## src/rtl/kbest_layer_scheduler.sv

```systemverilog
// kbest_layer_scheduler: sequences one 4x4 K-best job through layers 3..0 and hands the result downstream
module kbest_layer_scheduler #(
  parameter int WL = 16,
  parameter int GEN_LAT = 1,
  parameter int STAGE_LAT = 2
) (
  input  logic            clk,
  input  logic            rst,
  input  logic            in_valid,
  output logic            in_ready,
  input  logic [10*WL-1:0] R_in,
  input  logic [4*WL-1:0] Y_in,
  input  logic            flush,
  output logic [1:0]      layer_sel,
  output logic            lay_issue,
  output logic [4*WL-1:0] R_row,
  output logic [WL-1:0]   Y_cur,
  output logic            out_valid,
  input  logic            out_ready,
  output logic            busy,
  output logic [7:0]      job_cnt
);
  typedef enum logic [1:0] {IDLE, ISSUE, WAIT, DONE} state_t;
  state_t state;
  logic [9:0][WL-1:0] r_q;
  logic [3:0][WL-1:0] y_q;
  logic [1:0] layer;
  logic [3:0] cnt;
  logic [3:0] lat;
  logic [4*WL-1:0] row;
  // latency of the current layer and its zero-padded row slice, pivot in slot 0
  always_comb begin
    lat = layer == 2'd3 ? 4'(GEN_LAT) : 4'(STAGE_LAT);
    row = layer == 2'd3 ? {{(3*WL){1'b0}}, r_q[9]} :
          layer == 2'd2 ? {{(2*WL){1'b0}}, r_q[8], r_q[7]} :
          layer == 2'd1 ? {{WL{1'b0}}, r_q[6], r_q[5], r_q[4]} :
                          {r_q[3], r_q[2], r_q[1], r_q[0]};
  end
  // job FSM; ISSUE drives the strobe on its exit edge, so a latency-1 layer chains straight into the next ISSUE
  always_ff @(posedge clk) begin
    if (rst) begin
      state <= IDLE;
      in_ready <= 1'b1;
      lay_issue <= 1'b0;
      out_valid <= 1'b0;
      busy <= 1'b0;
      layer_sel <= '0;
      R_row <= '0;
      Y_cur <= '0;
      job_cnt <= '0;
      r_q <= '0;
      y_q <= '0;
      layer <= '0;
      cnt <= '0;
    end else if (flush) begin
      state <= IDLE;
      in_ready <= 1'b1;
      lay_issue <= 1'b0;
      out_valid <= 1'b0;
      busy <= 1'b0;
    end else begin
      case (state)
        IDLE: if (in_valid) begin
          r_q <= R_in;
          y_q <= Y_in;
          layer <= 2'd3;
          in_ready <= 1'b0;
          busy <= 1'b1;
          state <= ISSUE;
        end
        ISSUE: begin
          lay_issue <= 1'b1;
          layer_sel <= layer;
          R_row <= row;
          Y_cur <= y_q[layer];
          cnt <= lat - 4'd2;
          state <= lat != 4'd1 ? WAIT : layer == 2'd0 ? DONE : ISSUE;
          if (lat == 4'd1) layer <= layer - 2'd1;
        end
        WAIT: begin
          lay_issue <= 1'b0;
          cnt <= cnt - 4'd1;
          if (cnt == 4'd0) begin
            state <= layer == 2'd0 ? DONE : ISSUE;
            layer <= layer - 2'd1;
          end
        end
        default: begin
          lay_issue <= 1'b0;
          if (out_valid && out_ready) begin
            out_valid <= 1'b0;
            job_cnt <= job_cnt + 8'd1;
            in_ready <= 1'b1;
            busy <= 1'b0;
            state <= IDLE;
          end else out_valid <= 1'b1;
        end
      endcase
    end
  end
  // latencies outside 1..15 cannot be counted by the 4-bit wait counter
  always_ff @(posedge clk) begin
    assert (GEN_LAT >= 1 && GEN_LAT <= 15 && STAGE_LAT >= 1 && STAGE_LAT <= 15);
  end
endmodule

```

## config.mk

```make
export PLATFORM = asap7
export DESIGN_NAME = kbest_layer_scheduler
export DESIGN_NICKNAME = d
export VERILOG_FILES = /design/src/rtl/kbest_layer_scheduler.sv
export SDC_FILE = /design/constraint.sdc
export NUM_CORES = 1
export LEC_CHECK = 0
export BUFFER_PORTS_ARGS = -buffer_cell BUFx2_ASAP7_75t_R
export CAP_MARGIN = 30
export CORE_ASPECT_RATIO = 0.9
export CORE_MARGIN = 1
export CORE_UTILIZATION = 56
export CORNER = BC
export DETAILED_ROUTE_END_ITERATION = 10
export PLACE_DENSITY = 0.82
export SYNTH_ARGS = -nofsm -noshare
export SYNTH_HDL_FRONTEND = slang
export SYNTH_SLANG_ARGS = --single-unit
```

## constraint.sdc

```tcl
# times in ps, capacitances in fF
create_clock -name clk -period 256 [get_ports clk]
set_clock_uncertainty 15 [all_clocks]
set_input_delay 64 -clock clk [delete_from_list [all_inputs] [get_ports clk]]
set_output_delay 64 -clock clk [all_outputs]
set_load 0.5 [all_outputs]
```

==> flow_metrics.py, run 1 <==
metrics = {
    "die": {
        "num_rows": 67,
        "dieArea_um2": 453,
        "io_pins": 323,
        "start_util_pct": 56.7,
        "die-width_um": 22.3,
        "dieHeight_um": 20.3,
        "core_area_um2": 367,
    },
    "pwr": {
        "seq_power_share_pct": 48.0,
        "leakage_nw": 164,
        "power_density_nw_per_um2": 17600,
        "swShare_pct": 24.8,
        "p_clk_share_pct": 33.8,
        "p_int_mw": 3.40,
        "ir_worst_vdd_mv": 5.41,
        "net-switching-power_mw": 1.12,
        "combPwrFrac_pct": 18.3,
        "total_power_mw": 4.52,
    },
    "global_route": {
        "grt_pass1_wl_um": 7780,
        "track_usage_pct": 13.0,
        "global_route.usage.m3_pct": 26.1,
        "grt_pass1_vias": 15400,
        "grt.busiest_layer": "M2",
        "grt_overflow": 0,
        "grtUsagem4_pct": 3.07,
        "grt_max_degree": 64,
        "use_m2_pct": 30.0,
    },
    "detailed_routing": {
        "routedWlPerCell_um": 2.31,
        "wl_m2_um": 1780,
        "postRouteAntennaNets": 0,
        "vias": 16400,
        "first_pass_iters": 4,
        "route.m4.wl_um": 561,
        "viasPerCell": 7.54,
        "routed_wl_um": 5010,
        "dr_wl_m3_um": 2380,
        "route.detailed.drc": 0,
        "drt-initial-drc-count": 498,
    },
    "sta": {
        "fin_setup_tns_ps": 0,
        "worst_pin_slew_ps": 121,
        "max_freq_mhz": 4350,
        "fin_crit_ps": 230,
        "setup_viol": 0,
        "finalMaxSlewViolations": 0,
        "min_period_over_period_pct": 89.7,
        "slew_headroom_pct": 62.1,
        "rsz0062_at_grt": "no",
        "hold_violations": 0,
    },
    "logic_synthesis": {
        "netlist_instances": 1511,
        "seq_area_frac_synth_pct": 45.6,
        "synth_top_area_cell": "DFFHQNx1",
        "synth.net_count": 1740,
        "synth_seq_cells": 326,
        "synthArstFlopShare_pct": 0,
        "synth_top_area_share_pct": 45.6,
        "synth.area.top_cells": "DFFHQNx1 (46%), OA211x2 (17%), NAND2x1 (10%)",
        "syn-mean-instance-area_um2": 0.138,
        "synth_top_flop_cell": "DFFHQNx1",
        "ys_types": 32,
        "ys_warn_count": 1,
        "syn-cell-area_um2": 208,
    },
    "outcome": {
        "outcome": "completed",
    },
    "clocking": {
        "cts_tree": "done",
        "cts.sinks": 326,
        "ctsResizeCount": 0,
        "htreeDepth": 2,
        "insertion_delay_ps": 72,
        "clkTransAtPathRegs_ps": 13,
        "numCtsBuffers": 38,
        "clock-root-buffer": "BUFx4",
        "clk_path_buf_depth": 3,
    },
    "placement": {
        "dp_hpwl_um": 3360,
        "io_buffers": 322,
        "finalWeightedCongestion": 0.588,
    },
    "setup_path": {
        "cp_top_family": "flip-flops",
        "critPathSlowestCell": "DFFHQNx1",
        "startpoint_type": "flip-flop",
        "path_buf_inv": 2,
        "max_stage_delay_ps": 48,
        "required_ps": 177,
        "crit_chain": "INVx1, BUFx2",
        "crit_type": "flip-flop to output port",
        "endpoint_kind": "output port",
        "crit_arrival_ps": 151,
        "path_max_fanout": 5,
    },
    "finish": {
        "final_cell_mix": "BUFx2 (566), DFFHQNx1 (324), OA211x2 (298), NAND2x1 (250), INVx1 (109)",
        "regArea_um2": 95.1,
        "diodes": 0,
        "layout_commonest_cell": "BUFx2",
        "nets": 2242,
        "drive_gt1_share_pct": 55.7,
        "multi_input_area_um2": 97.2,
        "fillers": 1636,
        "area_growth_pct": 23.4,
    },
    "flow_run": {
        "maxCapViolCount": 0,
    },
    "worst_hold_path": {
        "hp-class": "input pin to flip-flop",
    },
}
==> cell families (layout without fill, tap and decap cells) <==
| kind of cell | Yosys count | count (layout) | share of synthesized area (%) |
|---|---|---|---|
| buffers and inverters | 258 | 787 | 7.75 |
| XOR/XNOR | 4 | 4 | 0.308 |
| AO/OA/AOI/OAI | 505 | 505 | 28.6 |
| AND/OR/NAND/NOR | 418 | 418 | 17.7 |
| flip-flops | 326 | 326 | 45.6 |
==> layer usage <==
metal | vias to the layer above | share of wire [%]
M1 | 6252 | -
M6 | 2 | 0
M4 | 277 | 11
M5 | 2 | 5.6
M3 | 1160 | 48
M7 | - | 0.060
M2 | 8700 | 36
==> flip-flops by register name (all words and copies together), names as in the netlist <==
name / count
R_row: 64
Y_cur: 16
busy: 1
cnt: 4
in_ready: 1
job_cnt: 8
lay_issue: 1
layer: 2
layer_sel: 2
out_valid: 1
r_q: 160
state: 2
y_q: 64
==> final timing paths <==
kind / cells past startpoint / from / slack, ps / end
worst min-delay path: 3 / rst / 4 / job_cnt[6]
worst max register to register: 6 / state[1] / 30 / R_row[23]
worst min register to register: 1 / busy / 23 / busy
worst max-delay path: 2 / job_cnt[1] / 26 / job_cnt[1]
==> synth_stat cells, types with 25 or more instances <==
library cell / number
AND2x2: 67
AO21x1: 76
AOI211x1: 32
BUFx2: 118
BUFx3: 25
DFFHQNx1: 326
INVx1: 111
NAND2x1: 250
OA211x2: 298
OAI21x1: 35
OR2x2: 45
OR3x1: 32
==> per-stage QoR <==
stage	util, %	instance area, um2	setup slack (ps)	hold slack, ps	cells
6_report	70.0	257	26.3	4.33	2174
5_1_grt	70.0	257	19.2	1.25	2174
4_1_cts	70.0	257	24.0	1.81	2174
3_5_place_dp	63.0	232	15.3	22.1	1882
3_3_place_gp	63.0	232	18.4	21.3	1882
2_1_floorplan	-	208	35.7	19.6	1511
==> power groups by stage <==
stage                     sequential (mW)  clock [mW]  combinational (mW)
after global routing                 2.17        1.58               0.857
after floorplan                      2.21           0               0.586
after global placement               2.22           0               0.733
after detailed placement             2.22           0               0.739
final                                2.17        1.53               0.825
after CTS                            2.17        1.53               0.818
==> worst register-to-register path, delay by kind of cell (launching register included) <==
| family | cells | stage delay, ps |
|---|---|---|
| simple gates | 2 | 76 |
| compound gates | 1 | 10 |
| flops | 1 | 42 |
| buf+inv | 3 | 67 |
==> area by class of cell <==
type	instances	share of cell area [%]
repair buffers	608	18.2
multi-input cells	927	37.8
flip-flops and latches	326	37.0
well taps	134	1.52
clock inverters	1	0.0284
inverters	112	1.93
clock buffers	66	3.51
==> what timing repair did <==
action	CTS	global route
setup endpoints to repair	0	0
hold buffers	225	0
setup buffers	0	0
endpoints found under the hold margin	225	0
(Power assumes the default switching activity.)
==> inputs of run 2 (changes only) <==
--- a/config.mk
+++ b/config.mk
@@ -9,10 +9,10 @@
 export CAP_MARGIN = 30
 export CORE_ASPECT_RATIO = 0.9
 export CORE_MARGIN = 1
-export CORE_UTILIZATION = 56
+export CORE_UTILIZATION = 60
 export CORNER = BC
 export DETAILED_ROUTE_END_ITERATION = 10
-export PLACE_DENSITY = 0.82
+export PLACE_DENSITY = 0.87
 export SYNTH_ARGS = -nofsm -noshare
 export SYNTH_HDL_FRONTEND = slang
 export SYNTH_SLANG_ARGS = --single-unit
==> constraint.sdc (replaced) <==
# times in ps, capacitances in fF
create_clock -name clk -period 270 [get_ports clk]
set_clock_uncertainty 15 [all_clocks]
set_input_delay 67.5 -clock clk [delete_from_list [all_inputs] [get_ports clk]]
set_output_delay 67.5 -clock clk [all_outputs]
set_load 0.5 [all_outputs]
==> flow_metrics.py, run 2 (synthesis results as in run 1) <==
metrics = {
    "placement": {
        "io_buffers": 322,
        "place_area_um2": 230,
        "dp_hpwl_um": 3340,
        "pre_cts_slack_ps": 21.9,
        "finalWeightedCongestion": 0.574,
    },
    "finish": {
        "fin_area_um2": 254,
        "final_cell_mix": "BUFx2 (538), DFFHQNx1 (324), OA211x2 (298), NAND2x1 (250), INVx1 (109)",
        "largestRegisters": "r_q x160, R_row x64, y_q x64",
        "drive_gt1_share_pct": 54.9,
        "area_growth_pct": 22.0,
        "layout_commonest_cell": "BUFx2",
        "nets": 2207,
        "largest-register": "r_q",
        "fillers": 1453,
        "diodes": 0,
        "largest_reg_flops": 160,
    },
    "setup_path": {
        "path_max_fanout": 81,
        "required_ps": 315,
        "path_buf_inv": 1,
        "endpoint_kind": "flip-flop",
        "crit_arrival_ps": 292,
        "crit_chain": "AND3x1, NAND2x2, BUFx24, NAND2x1, OA211x2",
        "cp_top_family": "simple AND/OR/NAND/NOR gates",
        "max_stage_delay_ps": 47,
        "crit_type": "flip-flop to flip-flop",
        "startpoint_type": "flip-flop",
        "critPathSlowestCell": "DFFHQNx1",
    },
    "sta": {
        "min_period_over_period_pct": 91.7,
        "worst_pin_slew_ps": 170,
        "rsz0062_at_grt": "no",
        "hold_violations": 0,
        "finalMaxSlewViolations": 0,
        "fin_crit_ps": 248,
        "slew_headroom_pct": 46.9,
        "fin_setup_tns_ps": 0,
        "setup_slack_ps": 22.4,
        "setup_viol": 0,
        "max_freq_mhz": 4040,
    },
    "global_route": {
        "grt_pass1_wl_um": 7360,
        "grtUsagem4_pct": 3.94,
        "grt_overflow": 0,
        "grt_max_degree": 82,
        "global_route.usage.m3_pct": 25.3,
        "track_usage_pct": 13.3,
        "use_m2_pct": 31.8,
        "grt.busiest_layer": "M2",
        "grt_pass1_vias": 14500,
    },
    "detailed_routing": {
        "vias": 16400,
        "viasPerCell": 7.68,
        "postRouteAntennaNets": 0,
        "routed_wl_um": 5070,
        "route.detailed.drc": 0,
        "drt-initial-drc-count": 451,
        "first_pass_iters": 4,
        "routedWlPerCell_um": 2.38,
    },
    "die": {
        "dieArea_um2": 426,
        "start_util_pct": 60.6,
        "core_area_um2": 344,
        "num_rows": 65,
        "die-width_um": 21.6,
        "io_pins": 323,
        "dieHeight_um": 19.7,
    },
    "clocking": {
        "clkTransAtPathRegs_ps": 12,
        "clock-root-buffer": "BUFx4",
        "htreeDepth": 2,
        "cts.sinks": 326,
        "ctsResizeCount": 0,
        "insertion_delay_ps": 72,
        "cts_setup_buffers": 0,
        "cts_tree": "done",
        "numCtsBuffers": 38,
        "clk_path_buf_depth": 3,
    },
    "outcome": {
        "outcome": "completed",
    },
    "pwr": {
        "leakage_nw": 162,
        "power_density_nw_per_um2": 17000,
        "total_power_mw": 4.31,
        "ir_worst_vdd_mv": 4.76,
    },
    "flow_run": {
        "maxCapViolCount": 0,
    },
    "worst_hold_path": {
        "hp-class": "input pin to flip-flop",
    },
}
run 2: final timing paths:
check	cells after the start	end	slack (ps)	start
max	5	y_q[14]	22	state[0]
min	2	r_q[76]	3	R_in[76]
max reg2reg	5	y_q[14]	22	state[0]
min reg2reg	1	busy	21	busy
run 2: repair_timing:
item	4_1_cts	5_1_grt
endpoints found under the setup margin	0	0
endpoints found under the hold margin	83	116
hold buffers	83	116
run 2: report_power, final:
| part | internal [mW] | switching (mW) |
|---|---|---|
| Sequential | 1.98 | 0.0785 |
| Combinational | 0.432 | 0.342 |
| Clock | 0.841 | 0.640 |
run 2: layout make-up:
type	count	area, um2	share of cell area (%)
inverters	112	4.96	1.95
well taps	130	3.79	1.49
multi-input cells	927	97.2	38.2
clock inverters	1	0.0729	0.0287
clock buffers	64	9.21	3.62
flip-flops and latches	326	95.1	37.4
repair buffers	573	43.9	17.3
run 2: routing by layer:
metal,vias up,routed length [um]
M2,8647,1700
M5,0,245
M3,1290,2440
M4,273,685
M1,6180,-
M7,-,0
M6,0,0
run 2: metrics by stage:
step                      util [%]  hold slack, ps  instances
after floorplan                  -            19.6       1511
after global placement        67.0            20.9       1869
after detailed placement      67.0            20.8       1869
after CTS                     71.4         0.00300       2017
after global routing          73.9          -0.445       2133
final                         73.9            3.35       2133
==> inputs of run 3 (changes only) <==
--- a/config.mk
+++ b/config.mk
@@ -13,6 +13,7 @@
 export CORNER = BC
 export DETAILED_ROUTE_END_ITERATION = 10
 export PLACE_DENSITY = 0.87
+export RECOVER_POWER = 25
 export SYNTH_ARGS = -nofsm -noshare
 export SYNTH_HDL_FRONTEND = slang
 export SYNTH_SLANG_ARGS = --single-unit
==> flow_metrics.py, run 3 (synthesis results as in run 1) <==
metrics = {
    "finish": {
        "largest-register": "r_q",
        "diodes": 0,
        "largestRegisters": "r_q x160, R_row x64, y_q x64",
        "fin_cells": 2133,
        "final_cell_mix": "BUFx2 (555), DFFHQNx1 (324), OA211x2 (298), NAND2x1 (251), INVx1 (109)",
        "largest_reg_flops": 160,
        "fillers": 1465,
        "postLayoutCoreUtil_pct": 73.7,
        "area_growth_pct": 21.7,
        "nets": 2207,
        "layout_commonest_cell": "BUFx2",
        "fin_area_um2": 254,
        "drive_gt1_share_pct": 54.9,
    },
    "placement": {
        "dp_cells": 1869,
        "finalWeightedCongestion": 0.574,
        "place_area_um2": 230,
        "dp_hpwl_um": 3340,
        "io_buffers": 322,
        "pre_cts_slack_ps": 21.9,
    },
    "pwr": {
        "power_density_nw_per_um2": 17000,
        "total_power_mw": 4.31,
        "p_clk_share_pct": 34.4,
        "combPwrFrac_pct": 17.9,
        "swShare_pct": 24.6,
        "p_int_mw": 3.25,
        "net-switching-power_mw": 1.06,
        "seq_power_share_pct": 47.7,
        "ir_worst_vdd_mv": 4.68,
        "leakage_nw": 161,
    },
    "worst_hold_path": {
        "hp-class": "input pin to flip-flop",
    },
    "setup_path": {
        "regToRegSetupSlack_ps": 16,
        "cp_top_family": "simple AND/OR/NAND/NOR gates",
        "endpoint_kind": "flip-flop",
        "path_max_fanout": 46,
        "required_ps": 311,
        "critPathSlowestCell": "NAND2x1",
        "path_buf_inv": 1,
        "crit_type": "flip-flop to flip-flop",
        "max_stage_delay_ps": 60,
        "crit_arrival_ps": 295,
        "startpoint_type": "flip-flop",
        "crit_chain": "BUFx2, NAND2x1, OR3x1, AOI21x1",
    },
    "sta": {
        "worst_pin_slew_ps": 155,
        "fin_setup_tns_ps": 0,
        "max_freq_mhz": 3940,
        "rsz0062_at_grt": "no",
        "finalMaxSlewViolations": 0,
        "slew_headroom_pct": 51.6,
        "setup_viol": 0,
        "min_period_over_period_pct": 94.0,
        "hold_ws_ps": 3.20,
        "hold_violations": 0,
        "setup_slack_ps": 16.3,
        "fin_crit_ps": 254,
    },
    "clocking": {
        "clkTransAtPathRegs_ps": 13,
        "cts_tree": "done",
        "clk_path_buf_depth": 3,
        "clock-root-buffer": "BUFx4",
        "htreeDepth": 2,
        "numCtsBuffers": 38,
        "insertion_delay_ps": 72,
        "cts.sinks": 326,
    },
    "die": {
        "dieHeight_um": 19.7,
        "start_util_pct": 60.6,
        "io_pins": 323,
        "num_rows": 65,
        "die-width_um": 21.6,
        "dieArea_um2": 426,
        "core_area_um2": 344,
    },
    "global_route": {
        "grt_pass1_vias": 14500,
        "track_usage_pct": 13.3,
        "grt_max_degree": 82,
        "grt_overflow": 0,
        "grt_pass1_wl_um": 7360,
    },
    "detailed_routing": {
        "route.m4.wl_um": 698,
        "postRouteAntennaNets": 0,
        "viasPerCell": 7.70,
        "routedWlPerCell_um": 2.38,
        "vias": 16400,
        "wl_m2_um": 1690,
        "first_pass_iters": 4,
        "route.detailed.drc": 0,
        "routed_wl_um": 5070,
        "drt-initial-drc-count": 434,
        "dr_wl_m3_um": 2440,
    },
    "outcome": {
        "outcome": "completed",
    },
    "flow_run": {
        "maxCapViolCount": 0,
    },
}
## run 3: path summary, 6_finish.rpt
kind | startpoint | end | depth (start not counted)
setup reg to reg | layer[0] | R_row[57] | 4
setup / recovery | layer[0] | R_row[57] | 4
hold / removal | R_in[10] | r_q[10] | 2
hold reg to reg | busy | busy | 1
## run 3: power by group through the flow
stage                     logic (mW)  registers [mW]  clock network, mW
after detailed placement       0.695            2.11                  0
after CTS                      0.725            2.06               1.48
after global placement         0.687            2.11                  0
final                          0.770            2.06               1.48
after floorplan                0.556            2.10                  0
after global routing           0.798            2.06               1.54
## run 3: layer usage
| metal | vias to the layer above | part of all wire, % | track usage (%) |
|---|---|---|---|
| M6 | 0 | 0 | 0 |
| M3 | 1296 | 48 | 25.3 |
| M1 | 6180 | - | - |
| M5 | 0 | 4.8 | 4.30 |
| M7 | - | 0 | 0 |
| M4 | 269 | 14 | 3.94 |
| M2 | 8677 | 33 | 31.8 |
## run 3: worst reg2reg max path: stages (launching register included)
cell      delay (ps)
DFFHQNx2          46
BUFx2             57
NAND2x1           73
OR3x1             39
AOI21x1            9
## run 3: repair_timing
item / CTS / global route
setup buffers: 0 / 0
hold buffers: 83 / 116
resized for setup: 0 / 0
endpoints found under the hold margin: 83 / 116
## run 3: area by class of cell
type | instances | area (um2) | area share, %
repair buffers | 573 | 43.4 | 17.1
flip-flops and latches | 326 | 95.1 | 37.5
clock buffers | 64 | 9.21 | 3.63
inverters | 112 | 4.96 | 1.95
multi-input cells | 927 | 97.1 | 38.3
clock inverters | 1 | 0.0729 | 0.0287
well taps | 130 | 3.79 | 1.49
